--- src/rtl/cmi_inval_queue.sv ---
// CMI DMA-write invalidate queue: 4-entry address FIFO feeding cache invalidates.
// Optional build macro INVAL_MERGE_EN: drop a write to the same quadword as the newest entry.
module cmi_inval_queue (
    input  logic        b_clk_l,
    input  logic        mseq_init_l,
    input  logic        snapshot_cmi_l,
    input  logic [21:0] cmi_addr_h,
    input  logic        inval_ack_h,
    input  logic        clr_overflow_h,
    output logic        inval_req_h,
    output logic [21:0] inval_addr_h,
    output logic        inval_hold_l,
    output logic        inval_overflow_h
);

    logic [21:0] mem_q [4];
    logic [1:0]  rd_ptr_q, rd_ptr_d;
    logic [1:0]  wr_ptr_q, wr_ptr_d;
    logic [2:0]  count_q, count_d;
    logic        snap_del_q;
    logic        hold_l_q, hold_l_d;
    logic        ovf_q, ovf_d;

    logic enq_edge, push_req, pop, push, full, ovf_set;

    // Falling edge of the snapshot strobe; snap_del resets low so a strobe
    // already asserted at reset release is not taken as a new write.
    assign enq_edge = snap_del_q && !snapshot_cmi_l;
    assign full     = (count_q == 3'd4);
    assign pop      = inval_ack_h && (count_q != 3'd0);

`ifdef INVAL_MERGE_EN
    logic [1:0] last_ptr;
    logic       merge_hit;
    assign last_ptr  = wr_ptr_q - 2'd1;
    assign merge_hit = (count_q != 3'd0) &&
                       (mem_q[last_ptr][21:1] == cmi_addr_h[21:1]);
    assign push_req  = enq_edge && !merge_hit;
`else
    assign push_req  = enq_edge;
`endif

    // A pop in the same cycle frees the slot, so a full queue can still accept.
    assign push    = push_req && (!full || pop);
    assign ovf_set = push_req && full && !pop;

    always_comb begin
        rd_ptr_d = rd_ptr_q;
        wr_ptr_d = wr_ptr_q;
        count_d  = count_q;
        if (pop)  rd_ptr_d = rd_ptr_q + 2'd1;
        if (push) wr_ptr_d = wr_ptr_q + 2'd1;
        case ({push, pop})
            2'b10:   count_d = count_q + 3'd1;
            2'b01:   count_d = count_q - 3'd1;
            default: count_d = count_q;
        endcase
        hold_l_d = (count_d < 3'd3);
        ovf_d    = ovf_q;
        if (ovf_set)             ovf_d = 1'b1;
        else if (clr_overflow_h) ovf_d = 1'b0;
    end

    always_ff @(posedge b_clk_l or negedge mseq_init_l) begin
        if (!mseq_init_l) begin
            rd_ptr_q   <= 2'd0;
            wr_ptr_q   <= 2'd0;
            count_q    <= 3'd0;
            snap_del_q <= 1'b0;
            hold_l_q   <= 1'b1;
            ovf_q      <= 1'b0;
        end else begin
            rd_ptr_q   <= rd_ptr_d;
            wr_ptr_q   <= wr_ptr_d;
            count_q    <= count_d;
            snap_del_q <= snapshot_cmi_l;
            hold_l_q   <= hold_l_d;
            ovf_q      <= ovf_d;
        end
    end

    // Storage is not reset; the count gates whether any entry is meaningful.
    always_ff @(posedge b_clk_l) begin
        if (push) mem_q[wr_ptr_q] <= cmi_addr_h;
    end

    assign inval_req_h      = (count_q != 3'd0);
    assign inval_addr_h     = mem_q[rd_ptr_q];
    assign inval_hold_l     = hold_l_q;
    assign inval_overflow_h = ovf_q;

endmodule

--- config.mk ---
export PLATFORM = asap7
export DESIGN_NAME = cmi_inval_queue
export DESIGN_NICKNAME = d
export VERILOG_FILES = /design/src/rtl/cmi_inval_queue.sv
export SDC_FILE = /design/constraint.sdc
export NUM_CORES = 1
export LEC_CHECK = 0
export ABC_CLOCK_PERIOD_IN_PS = 220
export BUFFER_PORTS_ARGS = -buffer_cell BUFx2_ASAP7_75t_R
export CAP_MARGIN = 20
export CORE_MARGIN = 3
export CORE_UTILIZATION = 31
export CORNER = BC
export DETAILED_ROUTE_END_ITERATION = 16
export PLACE_DENSITY_LB_ADDON = 0.25
export SETUP_SLACK_MARGIN = 50.0
export SYNTH_ARGS = -nofsm -noshare
export SYNTH_HDL_FRONTEND = slang
export SYNTH_SLANG_ARGS = --single-unit
--- constraint.sdc ---
# times in ps, capacitances in fF
create_clock -name b_clk_l -period 220 [get_ports b_clk_l]
set_clock_uncertainty 10 [all_clocks]
set_input_delay 22 -clock b_clk_l [delete_from_list [all_inputs] [get_ports b_clk_l]]
set_output_delay 22 -clock b_clk_l [all_outputs]
set_load 10 [all_outputs]
--- asap7_excerpts/config.mk ---
# Some lines of asap7/config.mk
# The design's config.mk overrides what is set with ?=.
export DONT_USE_CELLS          = *x1p*_ASAP7* *xp*_ASAP7*
export DONT_USE_CELLS          += SDF* ICG*
export IO_PLACER_H             ?= M4
export IO_PLACER_V             ?= M5
export PLACE_DENSITY ?= 0.60
export MIN_ROUTING_LAYER       ?= M2
export MIN_CLK_ROUTING_LAYER   ?= M4
export MAX_ROUTING_LAYER       ?= M7
--- asap7_excerpts/tech.lef ---
# Some lines of asap7/lef/asap7_tech_1x_201209.lef
LAYER M1
  TYPE ROUTING ;
  DIRECTION VERTICAL ;
  PITCH 0.036 ;
  WIDTH 0.018 ;
END M1
LAYER M2
  TYPE ROUTING ;
  DIRECTION HORIZONTAL ;
  WIDTH 0.018 ;
  PITCH 0.045 0.036 ;
END M2
LAYER M3
  TYPE ROUTING ;
  DIRECTION VERTICAL ;
  PITCH 0.036 ;
  WIDTH 0.018 ;
END M3
LAYER M4
  TYPE ROUTING ;
  DIRECTION HORIZONTAL ;
  PITCH 0.048 ;
  WIDTH 0.024 ;
END M4
LAYER M5
  TYPE ROUTING ;
  DIRECTION VERTICAL ;
  PITCH 0.048 ;
  WIDTH 0.024 ;
END M5
LAYER M6
  TYPE ROUTING ;
  DIRECTION HORIZONTAL ;
  PITCH 0.064 ;
  WIDTH 0.032 ;
END M6
LAYER M7
  TYPE ROUTING ;
  DIRECTION VERTICAL ;
  PITCH 0.064 ;
  WIDTH 0.032 ;
  TYPE ROUTING ;
  DIRECTION VERTICAL ;
END M7
# Some lines of asap7/lef/asap7sc7p5t_28_R_1x_220121a.lef
SITE asap7sc7p5t
  CLASS CORE ;
  SIZE 0.054 BY 0.270 ;
END asap7sc7p5t
--- asap7_excerpts/setRC.tcl ---
# Some lines of asap7/setRC.tcl
# kohm/um and fF/um, for estimates until the routed wires are extracted.
set_layer_rc -layer M2 -resistance 4.62311E-02 -capacitance 1.84542E-01
set_layer_rc -layer M3 -resistance 3.63251E-02 -capacitance 1.53955E-01
set_layer_rc -layer M4 -resistance 2.03083E-02 -capacitance 1.89434E-01
set_layer_rc -layer M5 -resistance 1.93005E-02 -capacitance 1.71593E-01
set_layer_rc -layer M6 -resistance 1.18619E-02 -capacitance 1.76146E-01
set_layer_rc -layer M7 -resistance 1.25311E-02 -capacitance 1.47030E-01
set_wire_rc -signal -resistance 3.23151E-02 -capacitance 1.73323E-01
set_wire_rc -clock -resistance 5.13971E-02 -capacitance 1.44549E-01
--- asap7_excerpts/cells.lib ---
/* Excerpt of the cell library that the flow read, with its values unchanged. It holds, for a
   selection of cell families, the type with the most total area after synthesis of run 1. It also
   covers part of the worst setup path after synthesis of run 1. Some of that path's arcs have their
   delay table, in full. Where several tables fit an arc's edges, the slowest sets its delay; tables
   that set no delay on this path are left out. Further tables are examples, with their first few
   index points only. Units and nominal conditions, the same in each file, are given once. Other
   cells, attributes and tables are omitted. */
/* asap7/lib/NLDM/asap7sc7p5t_AO_RVT_FF_nldm_211120.lib.gz */
library (asap7sc7p5t_AO_RVT_FF_nldm_211120) {
  delay_model : table_lookup;
  capacitive_load_unit (1,ff);
  leakage_power_unit : "1pW";
  time_unit : "1ps";
  voltage_unit : "1V";
  nom_temperature : 0;
  nom_voltage : 0.77;
  operating_conditions (PVT_0P77V_0C) {
    process : 1;
    temperature : 0;
    voltage : 0.77;
  }
  cell (AO21x2_ASAP7_75t_R) {
    area : 0.10206;
    leakage_power () {
      value : 117.924;
    }
    pin (Y) {
      direction : output;
      function : "(A1 * A2) + (B)";
    }
    pin (A1) {
      direction : input;
      capacitance : 0.619635;
    }
    pin (A2) {
      direction : input;
      capacitance : 0.635558;
    }
    pin (B) {
      direction : input;
      capacitance : 0.635811;
    }
  }
}
/* asap7/lib/NLDM/asap7sc7p5t_INVBUF_RVT_FF_nldm_220122.lib.gz */
library (asap7sc7p5t_INVBUF_RVT_FF_nldm_211120) {
  lu_table_template (delay_template_7x7_x1) {
    variable_1 : input_net_transition;
    variable_2 : total_output_net_capacitance;
  }
  cell (BUFx2_ASAP7_75t_R) {
    area : 0.0729;
    pin (Y) {
      direction : output;
      function : "A";
      timing () {
        related_pin : "A";
        timing_sense : positive_unate;
        timing_type : combinational;
        cell_rise (delay_template_7x7_x1) {
          index_1 ("5, 10, 20, 40, 80, 160, 320");
          index_2 ("1.44, 2.88, 5.76, 11.52, 23.04, 46.08, 92.16");
          values ( \
            "12.833, 15.1458, 19.2469, 27.0069, 42.2618, 72.6543, 133.354", \
            "14.375, 16.6819, 20.7855, 28.5441, 43.7948, 74.1835, 134.892", \
            "17.1077, 19.4002, 23.4934, 31.2509, 46.5124, 76.8973, 137.61", \
            "20.8177, 23.184, 27.2907, 35.1222, 50.3904, 80.7705, 141.482", \
            "25.6039, 28.1015, 32.3042, 40.0777, 55.4388, 85.8452, 146.558", \
            "31.6728, 34.398, 38.8072, 46.5747, 61.8341, 92.0182, 152.527", \
            "38.4882, 41.6179, 46.4592, 54.3858, 69.8277, 100.137, 160.306" \
          );
        }
      }
    }
    pin (A) {
      direction : input;
      capacitance : 0.577042;
    }
  }
  cell (INVx1_ASAP7_75t_R) {
    area : 0.04374;
    leakage_power () {
      value : 32.6162;
    }
    pin (Y) {
      direction : output;
      function : "!A";
    }
    pin (A) {
      direction : input;
      capacitance : 0.683716;
    }
  }
}
/* asap7/lib/NLDM/asap7sc7p5t_OA_RVT_FF_nldm_211120.lib.gz */
library (asap7sc7p5t_OA_RVT_FF_nldm_211120) {
  lu_table_template (delay_template_7x7_x1) {
    variable_1 : input_net_transition;
    variable_2 : total_output_net_capacitance;
  }
  cell (OA211x2_ASAP7_75t_R) {
    area : 0.11664;
    pin (Y) {
      direction : output;
      function : "(A1 * B * C) + (A2 * B * C)";
      timing () {
        related_pin : "B";
        timing_sense : positive_unate;
        timing_type : combinational;
        when : "(A1 * A2 * C)";
        cell_fall (delay_template_7x7_x1) {
          index_1 ("5, 10, 20, 40, 80, 160, 320");
          index_2 ("1.44, 2.88, 5.76, 11.52, 23.04, 46.08, 92.16");
          values ( \
            "25.5709, 28.4498, 33.0229, 40.6906, 54.6497, 81.6411, 135.344", \
            "27.1545, 30.0301, 34.6137, 42.2793, 56.2518, 83.2508, 136.919", \
            "30.2822, 33.1619, 37.7473, 45.4664, 59.4371, 86.4662, 140.152", \
            "37.2423, 40.0897, 44.6696, 52.339, 66.1468, 93.1346, 146.809", \
            "48.6831, 51.7503, 56.5542, 64.3494, 78.3568, 105.297, 158.872", \
            "65.2794, 68.6959, 73.9071, 82.1731, 96.3258, 123.216, 176.919", \
            "90.0987, 93.9446, 99.7867, 108.586, 123.282, 150.49, 204.032" \
          );
        }
      }
    }
    pin (A1) {
      direction : input;
      capacitance : 0.541166;
    }
    pin (A2) {
      direction : input;
      capacitance : 0.570419;
    }
    pin (B) {
      direction : input;
      capacitance : 0.437017;
    }
    pin (C) {
      direction : input;
      capacitance : 0.447261;
    }
  }
}
/* asap7/lib/NLDM/asap7sc7p5t_SIMPLE_RVT_FF_nldm_211120.lib.gz */
library (asap7sc7p5t_SIMPLE_RVT_FF_nldm_250407) {
  cell (AND3x1_ASAP7_75t_R) {
    area : 0.08748;
    cell_leakage_power : 64.4823;
    leakage_power () {
      value : 64.4823;
    }
    pin (Y) {
      direction : output;
      function : "(A * B * C)";
    }
    pin (A) {
      direction : input;
      capacitance : 0.653322;
    }
    pin (B) {
      direction : input;
      capacitance : 0.612447;
    }
    pin (C) {
      direction : input;
      capacitance : 0.645417;
    }
  }
  cell (NAND2x1_ASAP7_75t_R) {
    area : 0.08748;
    cell_leakage_power : 73.0228;
    leakage_power () {
      value : 73.0228;
    }
    pin (Y) {
      direction : output;
      function : "(!A) + (!B)";
    }
    pin (A) {
      direction : input;
      capacitance : 1.07898;
    }
    pin (B) {
      direction : input;
      capacitance : 1.08055;
    }
  }
}
/* asap7/lib/NLDM/asap7sc7p5t_SEQ_RVT_FF_nldm_220123.lib */
library (asap7sc7p5t_SEQ_RVT_FF_nldm_220123) {
  lu_table_template (delay_template_7x7) {
    variable_1 : input_net_transition;
    variable_2 : total_output_net_capacitance;
  }
  power_lut_template (passive_power_template_7x1) {
    variable_1 : input_transition_time;
  }
  cell (DFFASRHQNx1_ASAP7_75t_R) {
    area : 0.37908;
    pin (QN) {
      direction : output;
      function : "IQN";
      timing () {
        related_pin : "CLK";
        timing_sense : non_unate;
        timing_type : rising_edge;
        cell_rise (delay_template_7x7) {
          index_1 ("5, 10, 20, 40, 80, 160, 320");
          index_2 ("0.72, 1.44, 2.88, 5.76, 11.52, 23.04, 46.08");
          values ( \
            "36.9439, 40.4758, 46.3054, 55.9834, 72.4464, 103.23, 163.707", \
            "38.459, 42.001, 47.8334, 57.5094, 74.0094, 104.727, 165.441", \
            "41.1668, 44.7092, 50.5411, 60.2201, 76.7139, 107.432, 168.159", \
            "45.1073, 48.6359, 54.4694, 64.1477, 80.6348, 111.372, 172.001", \
            "50.24, 53.786, 59.6159, 69.2883, 85.7843, 116.456, 177.253", \
            "56.9003, 60.432, 66.263, 75.9417, 92.3965, 123.158, 183.723", \
            "64.9872, 68.507, 74.3301, 83.9773, 100.474, 131.281, 191.669" \
          );
        }
      }
    }
    pin (CLK) {
      direction : input;
      capacitance : 0.503152;
    }
    pin (D) {
      direction : input;
      capacitance : 0.623429;
    }
    pin (RESETN) {
      direction : input;
      capacitance : 0.802909;
    }
    pin (SETN) {
      direction : input;
      capacitance : 1.16446;
    }
    ff (IQN,IQNN) {
      clear : "!SETN";
      clocked_on : "CLK";
      next_state : "!D";
      preset : "!RESETN";
    }
  }
  cell (DFFHQNx1_ASAP7_75t_R) {
    area : 0.2916;
    leakage_power () {
      value : 150.698;
    }
    pin (QN) {
      direction : output;
      function : "IQN";
    }
    pin (CLK) {
      direction : input;
      capacitance : 0.52201;
      internal_power () {
        when : "(!D * !QN)";
        fall_power (passive_power_template_7x1) {
          index_1 ("5, 10, 20");
          values ( \
            "0.729938, 0.724046, 0.718802" \
          );
        }
      }
    }
    pin (D) {
      direction : input;
      capacitance : 0.62135;
    }
    ff (IQN,IQNN) {
      clocked_on : "CLK";
      next_state : "!D";
    }
  }
}
Word-level counts from Yosys, hierarchy flattened. Memory sizes are Yosys's and may differ from the RTL's. Cells that the tools add are included. W data, S select, Z words.

Flip-flop bits (word level): 10. RAM bits: 88. Bits of input ports: 27. Output and inout port bits: 25. Logic and storage cells: 31. Memories kept: 1.

Memory list: mem_q (depth 4, bits a word 22, read ports 1, clocked after memory_dff 0, write ports 1, RTL line 16) `logic [21:0] mem_q [4];`.

Add/subtract/negate cells: 4. $lt $le $gt $ge: 1. Eq/ne operators: 3. Mux-type cells: 5. Reduce and logical (&&, ||, !) cells: 11.

Operators with widths (number): $pmux W3 S2 (1); $logic_and A1 B1 Y1 (5); $add A2 B1 Y2 const B (2); $mux W1 (4); $add A3 B1 Y3 const B (1); $eq A3 B3 Y1 const B (1); $logic_not A1 Y1 (3); $lt A3 B2 Y1 const B (1); $reduce_bool A3 Y1 (1); $sub A3 B1 Y3 const B (1); $eq A2 B1 Y1 const B (1); $eq A2 B2 Y1 const B (1); $reduce_bool A2 Y1 (1); $logic_or A1 B1 Y1 (1).

Depth between registers and ports, before layout. Gate-level depths: netlist of run 1.

Depth after elaboration: 7. Depth in mapped cells: 7.

Worst setup path after synthesis of run 1. No wires, ideal clock.

Kind: reg-to-output. Start: reg rd_ptr_q[0]. End: out inval_addr_h[0]. Arrival time: 156.6 ps. Slack: 31.4 ps. Stages on the path, launching flop included: 6. Path buffers: 2. Path through: DFFASRHQNx1 > BUFx2 > BUFx2 > NAND2x1 > OA211x2 > AO21x1.

Word-level cells in the longest chain between the ends: 1.

RTL lines: start, declared (RTL line 17) `logic [1:0] rd_ptr_q, rd_ptr_d;`; start signal, assigned (RTL line 73) `rd_ptr_q <= rd_ptr_d;`; $mem_v2 Z4 W22; end, declared (RTL line 11) `output logic [21:0] inval_addr_h,`.

No other way between the ends.

Worst setup path after layout of run 1.
Start: reg rd_ptr_q[0]. End: out inval_addr_h[9].

Same word-level chain as after synthesis.

The excerpt's cells in the synthesized netlist of run 1.
Cells by type: DFFHQNx1 (number 88, area 25.661 µm²); AO21x2 (number 56, area 5.715 µm²); INVx1 (number 97, area 4.243 µm²); NAND2x1 (number 47, area 4.112 µm²); DFFASRHQNx1 (number 10, area 3.791 µm²); AND3x1 (number 43, area 3.762 µm²); OA211x2 (number 26, area 3.033 µm²); BUFx2 (number 20, area 1.458 µm²); types not in the excerpt (21) (number 183, area 18.356 µm²); all cells (number 570, area 70.130 µm²).

Worst setup path after synthesis of run 1, arc by arc. No wires, ideal clock.

Kind: reg-to-output. Clock arrival at the launching flip-flop: 0.0 ps.

Arc by arc: DFFASRHQNx1 (pins CLK to QN, transitions rise to rise, input transition 0.0 ps, fanout 1, output load 0.58 fF, cell delay 34.7 ps, output arrival 34.7 ps); BUFx2 (pins A to Y, transitions rise to rise, input transition 12.5 ps, fanout 9, output load 5.19 fF, cell delay 20.6 ps, output arrival 55.4 ps); BUFx2 (pins A to Y, transitions rise to rise, input transition 18.4 ps, fanout 10, output load 10.79 fF, cell delay 29.8 ps, output arrival 85.2 ps); NAND2x1 (pins A to Y, transitions rise to fall, input transition 34.8 ps, fanout 1, output load 0.43 fF, cell delay 7.7 ps, output arrival 92.9 ps); OA211x2 (pins B to Y, transitions fall to fall, input transition 8.3 ps, fanout 1, output load 0.63 fF, cell delay 25.0 ps, output arrival 117.9 ps); AO21x1 (pins B to Y, transitions fall to fall, input transition 9.2 ps, fanout 1, output load 10.00 fF, cell delay 38.7 ps, output arrival 156.6 ps).

Arrival time: 156.6 ps. Required time: 188.0 ps. Slack: 31.4 ps.

==> results of run 1 <==
[flip-flops by register name (all words and copies together), names as in the netlist]
signal and count:
count_q 3, inval_hold_l 1, inval_overflow_h 1, mem_q 88, rd_ptr_q 2, snap_del_q 1
wr_ptr_q 2
[cells in the mapped netlist, types with 2 or more instances]
library cell  number
AND2x2            23
AND3x1            43
AND4x1             3
AO21x1            60
AO21x2            56
AOI21x1            2
BUFx12f            2
BUFx2             20
BUFx3              4
BUFx6f            15
DFFASRHQNx1       10
DFFHQNx1          88
INVx1             97
NAND2x1           47
NAND2x2            3
NOR2x1            26
OA211x2           26
OA21x2            26
OR2x2              6
OR4x1              3
XNOR2x2            2
[cell families after synthesis]
kind of cell,count (synthesis),share of synthesized area [%]
buf+inv,139,12.7
flops,98,42.0
other cells,1,0.0624
compound gates,172,24.4
simple gates,157,20.1
xor+xnor,3,0.686
[layout by cell type, fill, tap and decap left out, types with 3 or more instances in the layout]
cell,Yosys,layout
AND2x2,23,22
BUFx12,0,4
NAND2x2,3,40
DFFHQNx1,88,88
BUFx3,4,31
OA211x2,26,29
OR4x1,3,3
BUFx12f,2,6
BUFx2,20,104
AO21x1,60,37
AND4x1,3,3
INVx1,97,94
OR2x2,6,6
NOR2x1,26,25
OA21x2,26,26
TIEHIx1,1,10
BUFx6f,15,56
BUFx4f,1,5
BUFx4,0,9
DFFASRHQNx1,10,10
AO21x2,56,79
AND3x1,43,43
NAND2x1,47,19
[repair_timing]
action / in CTS / in global routing
resized for setup: 151 / 28
setup endpoints to repair: 113 / 119
hold buffers: 77 / 0
pin swaps: 41 / 40
hold endpoints to repair: 102 / 0
gates cloned: 24 / 1
setup buffers: 33 / 8
[stage by stage]
stage | setup TNS [ps] | utilization, % | area [um2] | hold WS (ps)
global placement | 0 | 34.4 | 75.4 | 16.9
CTS | -467 | 42.7 | 93.5 | 1.71
floorplan | 0 | - | 71.9 | -13.8
detailed placement | 0 | 34.4 | 75.4 | 16.8
finish | -476 | 43.7 | 95.6 | 4.28
global route | -611 | 43.7 | 95.6 | 1.50
[how the worst min path moves through the flow]
stage,end,slack [ps],cells after the start
after floorplan,inval_hold_l,-14,0
after global placement,inval_overflow_h,17,1
after detailed placement,inval_overflow_h,17,1
after CTS,mem_q[3][1],2,4
after global routing,mem_q[0][1],1,4
final,count_q[2],4,5
[critical path: cells and delay by family, from the launching register on]
kind | cells | cell delay (ps)
AOI/OAI and AO/OA | 2 | 46
and+or+nand+nor | 1 | 6
DFF | 1 | 48
buffers and inverters | 3 | 57
[power by group through the flow]
stage / combinational [W] / clock (W) / sequential (W)
2_1_floorplan: 0.00206 / 0 / 0.00146
3_3_place_gp: 0.00230 / 0 / 0.00149
3_5_place_dp: 0.00232 / 0 / 0.00149
4_1_cts: 0.00290 / 0.000486 / 0.00146
5_1_grt: 0.00309 / 0.000505 / 0.00149
6_report: 0.00298 / 0.000480 / 0.00148
[cell type report]
type / instances / area share [%]
Sequential cell: 98 / 30.8
Tap cell: 108 / 3.29
Timing Repair Buffer: 200 / 21.3
Inverter: 97 / 4.56
Tie cell: 10 / 0.458
Clock inverter: 1 / 0.107
Multi-Input combinational cell: 344 / 37.3
Clock buffer: 15 / 2.18
[routing by layer]
metal	part of all wire [%]	global-route usage, %
M7	0	0
M6	0	0
M5	3.7	1.88
M4	8.4	1.35
M3	49	10.7
M2	38	11.2
==> run summary, run 1 <==
number of synthesized register bits - 98
drt first pass iters - 3
relative slew slack - 83.5%
post-route minimum period - 243 ps
Synth area leader - DFFHQNx1
crit share post-route - 111%
Final Setup Violations - 22
Placer Congestion - 0.514
worst r2r src - wr_ptr_q[1]
critical path type - reg -> out
Distinct cells, synth - 29
CTS Sinks - 98
# placed instances - 714
f_max - 4110 MHz
synth warn - 1
synth-to-layout area growth - 36.3%
# fillers - 1094
mapped cell area - 70.1 um2
Root Buffer - BUFx4
initial core utilization - 32.0%
Antenna Cells - 0
Slew Limit Fails - 0
largest net degree at the start of global routing - 24
H-tree levels - 3
CTS Buf Count - 9
first-pass GRT wire length - 2.83 mm
crit path max fanout - 8
top-area cell type share of the netlist area - 36.6%
final net count - 787
clock latency on the worst-skew pair - 50 ps
Switch Pwr - 0.00196 W
Register Area - 29.5 um2
Worst EP required - 188 ps
worst slew pin tran - 52.9 ps
RSZ-0062 raised after global routing - yes
sequential share of power - 29.9%
Critical Path End - inval_addr_h[9]
arrival time at the worst endpoint - 211 ps
worst slack at placement - 15.7 ps
Die H - 21.0 um
Avg Cell Area, Syn - 0.123 um2
clock group share of total power - 9.7%
share of post-route cells with drive strength above 1 - 55.9%
CTS tree - built
multi-input logic area - 35.6 um2
WL M2 - 733 um
post-synthesis sequential area ratio - 42.0%
std cell rows - 54
Vias - 5620
M4 Wirelength - 160 um
Placeable Area - 219 um2
PortBufs - 51
clock buffer depth - 2
Max VDD drop - 15.4 mV
Slowest-stage cell, CP - DFFASRHQNx1
initial drt markers - 70
MaxCap Viol Count - 0
pwr/cell area - 51600 mW/mm2
Die Width - 21.0 um
combinational share of power - 60.4%
vias per inst - 6.44
Critical Path End Type - output port
setup slack, reg-to-reg - 28 ps
post-DP HPWL - 1.04 mm
Routed WL - 1.91 mm
die area - 443 um2
status - complete, but fails checks
Fin. Hold Viols - 0
ys flop type - DFFHQNx1
Power, Total - 0.00493 W
Internal - 0.00298 W
gr usage total - 5.19%
Sw Ratio - 39.6%
end of the worst register-to-register path - mem_q[3][10]
top cells by area, synth - DFFHQNx1, AO21x2, AO21x1
worst setup margin - -23.5 ps
post-route ant nets - 0
r2r worst-path depth - 6
asr flop ratio synth - 10.2%
Congestion Overflow GR - 0
cells after synthesis - 570
Worst path max stage delay - 48 ps
most used cell, CP - BUFx6f
WL/cell - 2.18 um
DRC Markers - 0
number of global-route vias before repair - 5145
startpoint types - flip-flop
clock-pin slew on the worst setup and hold paths - 22 ps
io pins - 52
fin cells - 873
Hold/Removal Path Class - in -> async
WL M3 - 940 um
Leakage Power - 63.0 nW
Critical Path Start - rd_ptr_q[0]
CP Cell Sequence - BUFx6f > BUFx6f > NAND2x1 > OA211x2 > AO21x2 > BUFx6f
failing checks - negative setup slack
(Power assumes the default switching activity.)
==> run 2, diff against run 1 <==
--- a/config.mk
+++ b/config.mk
@@ -8,6 +8,7 @@
 export ABC_CLOCK_PERIOD_IN_PS = 220
 export BUFFER_PORTS_ARGS = -buffer_cell BUFx2_ASAP7_75t_R
 export CAP_MARGIN = 20
+export CORE_ASPECT_RATIO = 0.75
 export CORE_MARGIN = 3
 export CORE_UTILIZATION = 31
 export CORNER = BC
==> run 2 against run 1 <==
  * The flow still finishes with violations (negative setup slack)
  * Global-route usage grew 0.23 points
  * Non-clock buffer count is the same
  * Largest power group unchanged
  * Core utilization increased by 0.19 points
  * Wire length is 5.6% higher
  * Largest cell class unchanged
  * Power up 0.77%
  * Clock power shrank 4.2%
  * Maximum frequency down 1.0%
  * Sequential power is essentially flat
  * Via count grew 3.5%
  * Critical path depth unchanged
==> run summary, run 2 (synthesis results as in run 1) <==
status - complete, but fails checks (unchanged)
failing checks - negative setup slack (unchanged)
gr usage total - 5.42% (was 5.19%)
hold path start - cmi_addr_h[1]
Power, Total - 0.00497 W (was 0.00493 W)
largest reg by FF count - mem_q (unchanged)
Vias - 5815 (was 5620)
worst setup margin - -26.0 ps (was -23.5 ps)
largest net degree at the start of global routing - 33 (was 24)
post-DP HPWL - 1.02 mm (was 1.04 mm)
Placeable Area - 220 um2 (was 219 um2)
WL M3 - 888 um (was 940 um)
DRC Markers - 0 (unchanged)
worst slack at placement - 21.2 ps (was 15.7 ps)
grt M2 use - 12.6% (was 11.2%)
busiest metal layer after global routing - M2 (unchanged)
clock-pin slew on the worst setup and hold paths - 24 ps (was 22 ps)
synth-to-layout area growth - 37.6% (was 36.3%)
multi-input logic area - 35.3 um2 (was 35.6 um2)
worst slew pin tran - 67.0 ps (was 52.9 ps)
worst r2r src - count_q[0] (was wr_ptr_q[1])
crit share post-route - 112% (was 111%)
final net count - 787 (unchanged)
clock buffer depth - 2 (unchanged)
pwr/cell area - 51500 mW/mm2 (was 51600 mW/mm2)
Worst EP required - 188 ps (about the same)
crit path max fanout - 13 (was 8)
Antenna Cells - 0 (unchanged)
share of post-route cells with drive strength above 1 - 55.3% (was 55.9%)
post-route ant nets - 0 (unchanged)
Cell Area, Placed - 75.1 um2 (was 75.4 um2)
M4 Wirelength - 238 um (was 160 um)
f_max - 4060 MHz (was 4110 MHz)
MaxCap Viol Count - 0 (unchanged)
arrival time at the worst endpoint - 214 ps (was 211 ps)
commonest non-fill, non-tap cell in the layout - BUFx2 (unchanged)
max FFs per register - 88 (unchanged)
startpoint types - flip-flop (unchanged)
CTS Buf Count - 9 (unchanged)
Critical Path End Type - output port (unchanged)
WL/cell - 2.34 um (was 2.18 um)
fin area - 96.5 um2 (was 95.6 um2)
Final Setup Violations - 22 (unchanged)
Max VDD drop - 8.98 mV (was 15.4 mV)
Routed WL - 2.01 mm (was 1.91 mm)
PortBufs - 51 (unchanged)
critical path type - reg -> out (unchanged)
drt first pass iters - 4 (was 3)
Placer Congestion - 0.506 (was 0.514)
setup slack, reg-to-reg - 18 ps (was 28 ps)
std cell rows - 47 (was 54)
relative slew slack - 79.1% (was 83.5%)
RSZ-0062 raised after global routing - yes (unchanged)
Fin. Hold Viols - 0 (unchanged)
initial drt markers - 92 (was 70)
Die Width - 23.4 um (was 21.0 um)
# fillers - 1072 (was 1094)
post-route minimum period - 246 ps (was 243 ps)
WL M2 - 825 um (was 733 um)
Slew Limit Fails - 0 (unchanged)
Hold/Removal Path Class - in -> reg (was in -> async)
clock latency on the worst-skew pair - 51 ps (was 50 ps)
Largest regs - mem_q (88), count_q (3) (unchanged)
H-tree levels - 3 (unchanged)
grt M3 use - 9.96% (was 10.7%)
Global Route M4 Usage - 2.59% (was 1.35%)
# placed instances - 697 (was 714)
Register Area - 29.5 um2 (unchanged)
Congestion Overflow GR - 0 (unchanged)
vias per inst - 6.77 (was 6.44)
Root Buffer - BUFx4 (unchanged)
CTS tree - built (unchanged)
Leakage Power - 64.8 nW (was 63.0 nW)
fin cells - 859 (was 873)
number of global-route vias before repair - 5277 (was 5145)
Die H - 19.0 um (was 21.0 um)
die area - 445 um2 (was 443 um2)
Critical Path Start - rd_ptr_q[0] (unchanged)
io pins - 52 (unchanged)
CTS Sinks - 98 (unchanged)
first-pass GRT wire length - 2.97 mm (was 2.83 mm)
most frequent cells in the layout - BUFx2, INVx1, DFFHQNx1 (unchanged)
initial core utilization - 31.9% (was 32.0%)
[run 2: changes by cell type in the layout (fill, tap and decap cells not counted), sizes merged]
cell / before / now
BUF: 215 / 210
INV: 98 / 101
CKINVDC: 0 / 2
[run 2: per-layer routing]
layer	vias to the layer above	share of wire, %
M1	2217	-
M2	3203	41
M3	352	44
M4	43	12
M5	0	2.9
M6	0	0
M7	-	0
[run 2: power by group]
| group | switching (W) | internal (W) |
|---|---|---|
| Combinational | 0.00150 | 0.00154 |
| Sequential | 0.000226 | 0.00124 |
| Clock | 0.000276 | 0.000184 |
[run 2: area by class of cell]
type	instances	share of cell area [%]
Tie cell	10	0.453
Multi-Input combinational cell	344	36.6
Clock inverter	6	1.12
Inverter	97	4.49
Sequential cell	98	30.5
Clock buffer	10	1.41
Tap cell	94	2.84
Timing Repair Buffer	200	22.5
[run 2: worst max-delay path, stage by stage, from the launching register on]
cell	delay, ps
DFFASRHQNx1	45
BUFx6f	21
BUFx6f	16
BUFx16f	16
OA211x2	23
AO21x2	20
BUFx6f	17
[run 2: final timing paths]
path / endpoint / cells after the start
min reg2reg: mem_q[0][0] / 2
max in group asynchronous: inval_hold_l / 5
max: inval_addr_h[9] / 6
min in group asynchronous: inval_overflow_h / 5
max reg2reg: mem_q[0][1] / 9
min: mem_q[3][1] / 4
[run 2: metrics by stage]
step                hold WS (ps)  utilization, %  setup TNS (ps)
finish                      2.38            43.9            -502
global route               0.657            43.9            -665
CTS                        0.398            43.3            -508
detailed placement          16.7            34.1               0
global placement            16.7            34.1               0
floorplan                  -13.8               -               0
[run 2: what timing repair did]
action	CTS	global route
pin swaps	47	27
hold buffers	77	1
setup endpoints to repair	113	117
gates resized for setup	157	13
gates cloned	26	2
setup buffers	36	4
hold endpoints to repair	104	1
==> run 3, diff against run 2 <==
==> constraint.sdc (replaced) <==
# times in ps, capacitances in fF
create_clock -name b_clk_l -period 220 [get_ports b_clk_l]
set_clock_uncertainty 10 [all_clocks]
set_input_delay 0 -clock b_clk_l [delete_from_list [all_inputs] [get_ports b_clk_l]]
set_output_delay 0 -clock b_clk_l [all_outputs]
set_load 10 [all_outputs]
==> run 3 against run 2 <==
  * The run still ends with negative setup slack unresolved
  * Maximum frequency rose by 7.5%
  * Power fell by 2.4%
  * Global-route usage fell by 0.35 points
  * Core utilization rose by 0.55 points
  * Non-clock buffer count rose by 35
  * Clock power fell by 4%
  * Critical endpoint is now inval_addr_h[19]
==> run summary, run 3 (synthesis results as in run 1) <==
MaxCap Viol Count - 0 (unchanged)
Power, Total - 0.00485 W (was 0.00497 W)
worst slew pin tran - 69.1 ps (was 67.0 ps)
Cell Area, Placed - 75.1 um2 (about the same)
io pins - 52 (unchanged)
status - complete, but fails checks (unchanged)
startpoint types - flip-flop (unchanged)
CTS Sinks - 98 (unchanged)
Final Setup Violations - 21 (was 22)
Max VDD drop - 8.40 mV (was 8.98 mV)
largest reg by FF count - mem_q (unchanged)
crit share post-route - 104% (was 112%)
Placeable Area - 220 um2 (unchanged)
Slew Limit Fails - 0 (unchanged)
RSZ-0062 raised after global routing - yes (unchanged)
busiest metal layer after global routing - M2 (unchanged)
commonest non-fill, non-tap cell in the layout - BUFx2 (unchanged)
Leakage Power - 65.4 nW (was 64.8 nW)
failing checks - negative setup slack (unchanged)
initial core utilization - 31.9% (unchanged)
Worst path max stage delay - 48 ps (was 45 ps)
fin area - 97.7 um2 (was 96.5 um2)
CP Cell Sequence - BUFx10 > BUFx12f > NAND2x1 > OA211x2 > AO21x1 > BUFx6f (was BUFx6f > BUFx6f > BUFx16f > OA211x2 > AO21x2 > BUFx6f)
Largest regs - mem_q (88), count_q (3) (unchanged)
clock-pin slew on the worst setup and hold paths - 25 ps (was 24 ps)
first-pass GRT wire length - 2.82 mm (was 2.97 mm)
die area - 445 um2 (unchanged)
setup slack, reg-to-reg - 26 ps (was 18 ps)
max FFs per register - 88 (unchanged)
Congestion Overflow GR - 0 (unchanged)
# fillers - 1134 (was 1072)
share of post-route cells with drive strength above 1 - 55.1% (was 55.3%)
clock buffer depth - 2 (unchanged)
final net count - 822 (was 787)
Slowest-stage cell, CP - DFFASRHQNx1 (unchanged)
Worst EP required - 210 ps (was 188 ps)
critical path type - reg -> out (unchanged)
Die H - 19.0 um (unchanged)
r2r worst-path depth - 6 (was 9)
gr usage total - 5.07% (was 5.42%)
Crit path depth - 6 (unchanged)
Die Width - 23.4 um (unchanged)
CP delay by family, top - buffers and inverters (unchanged)
Critical Path Start - rd_ptr_q[0] (unchanged)
Critical Path End Type - output port (unchanged)
worst r2r src - count_q[1] (was count_q[0])
crit path buf inv count - 3 (was 4)
most frequent cells in the layout - BUFx2, INVx1, DFFHQNx1 (unchanged)
post-route ant nets - 0 (unchanged)
number of global-route vias before repair - 5217 (was 5277)
CTS Buf Count - 9 (unchanged)
relative slew slack - 78.4% (was 79.1%)
Placer Congestion - 0.518 (was 0.506)
Hold/Removal Path Class - in -> async (was in -> reg)
# placed instances - 704 (was 697)
WL/cell - 2.23 um (was 2.34 um)
post-DP HPWL - 1.07 mm (was 1.02 mm)
vias per inst - 6.53 (was 6.77)
largest net degree at the start of global routing - 25 (was 33)
Root Buffer - BUFx4 (unchanged)
crit path max fanout - 9 (was 13)
initial drt markers - 115 (was 92)
synth-to-layout area growth - 39.3% (was 37.6%)
Fin. Hold Viols - 0 (unchanged)
Routed WL - 1.99 mm (was 2.01 mm)
post-route minimum period - 229 ps (was 246 ps)
DRC Markers - 0 (unchanged)
grt M3 use - 9.47% (was 9.96%)
clock latency on the worst-skew pair - 52 ps (was 51 ps)
Global Route M4 Usage - 1.75% (was 2.59%)
arrival time at the worst endpoint - 219 ps (was 214 ps)
Antenna Cells - 0 (unchanged)
std cell rows - 47 (unchanged)
grt M2 use - 12.2% (was 12.6%)
H-tree levels - 3 (unchanged)
Vias - 5833 (was 5815)
pwr/cell area - 49600 mW/mm2 (was 51500 mW/mm2)
CTS tree - built (unchanged)
f_max - 4370 MHz (was 4060 MHz)
fin cells - 893 (was 859)
drt first pass iters - 4 (unchanged)
PortBufs - 51 (unchanged)
worst setup margin - -8.91 ps (was -26.0 ps)
[run 3: stage by stage]
stage	setup WS, ps	hold WS, ps	TNS [ps]	utilization, %
floorplan	35.0	-35.8	0	-
global placement	33.0	-5.15	0	34.1
detailed placement	31.5	-5.15	0	34.1
CTS	-8.32	0.349	-137	42.9
global route	-15.2	1.07	-258	44.4
finish	-8.91	2.45	-118	44.4
[run 3: what timing repair did]
item                                    4_1_cts  5_1_grt
gates cloned                                 15       11
gates resized for setup                     128       41
endpoints found under the setup margin      112      118
hold buffers                                108        1
setup buffers                                31        8
hold endpoints to repair                    107        1
pin swaps                                    33       16
[run 3: cell type report]
class                   count  area [um2]  share of cell area (%)
clock buffers              14        1.85                    1.90
clock inverters             1      0.0583                  0.0597
inverters                  97        4.30                    4.40
multi-input cells         344        35.2                    36.0
flip-flops and latches     98        29.5                    30.1
well taps                  94        2.74                    2.81
tie cells                  10       0.437                   0.448
repair buffers            235        23.7                    24.2
[run 3: worst paths after layout]
kind,end
setup / recovery,inval_addr_h[19]
hold / removal,wr_ptr_q[0]
setup reg to reg,mem_q[2][1]
hold reg to reg,inval_overflow_h
max in group asynchronous,inval_hold_l
min in group b_clk_l,mem_q[0][1]
[run 3: metal layers]
layer  wire length [um]  vias to the layer above
M6                    0                        0
M4                  218                       40
M5                   47                        0
M1                    -                     2286
M7                    0                        -
M2                  835                     3144
M3                  887                      363
[run 3: report_power, final]
| group | switching (W) | leakage, nW | internal (W) |
|---|---|---|---|
| Sequential | 0.000229 | 14.6 | 0.00124 |
| Clock | 0.000228 | 1.58 | 0.000213 |
| Combinational | 0.00150 | 49.2 | 0.00144 |
[run 3: worst reg2reg max path, stage by stage (launching register included)]
cell         delay (ps)
DFFASRHQNx1          55
NAND2x2              19
OA211x2              34
BUFx6f               20
BUFx6f               16
AND3x1               19
AO21x2               12
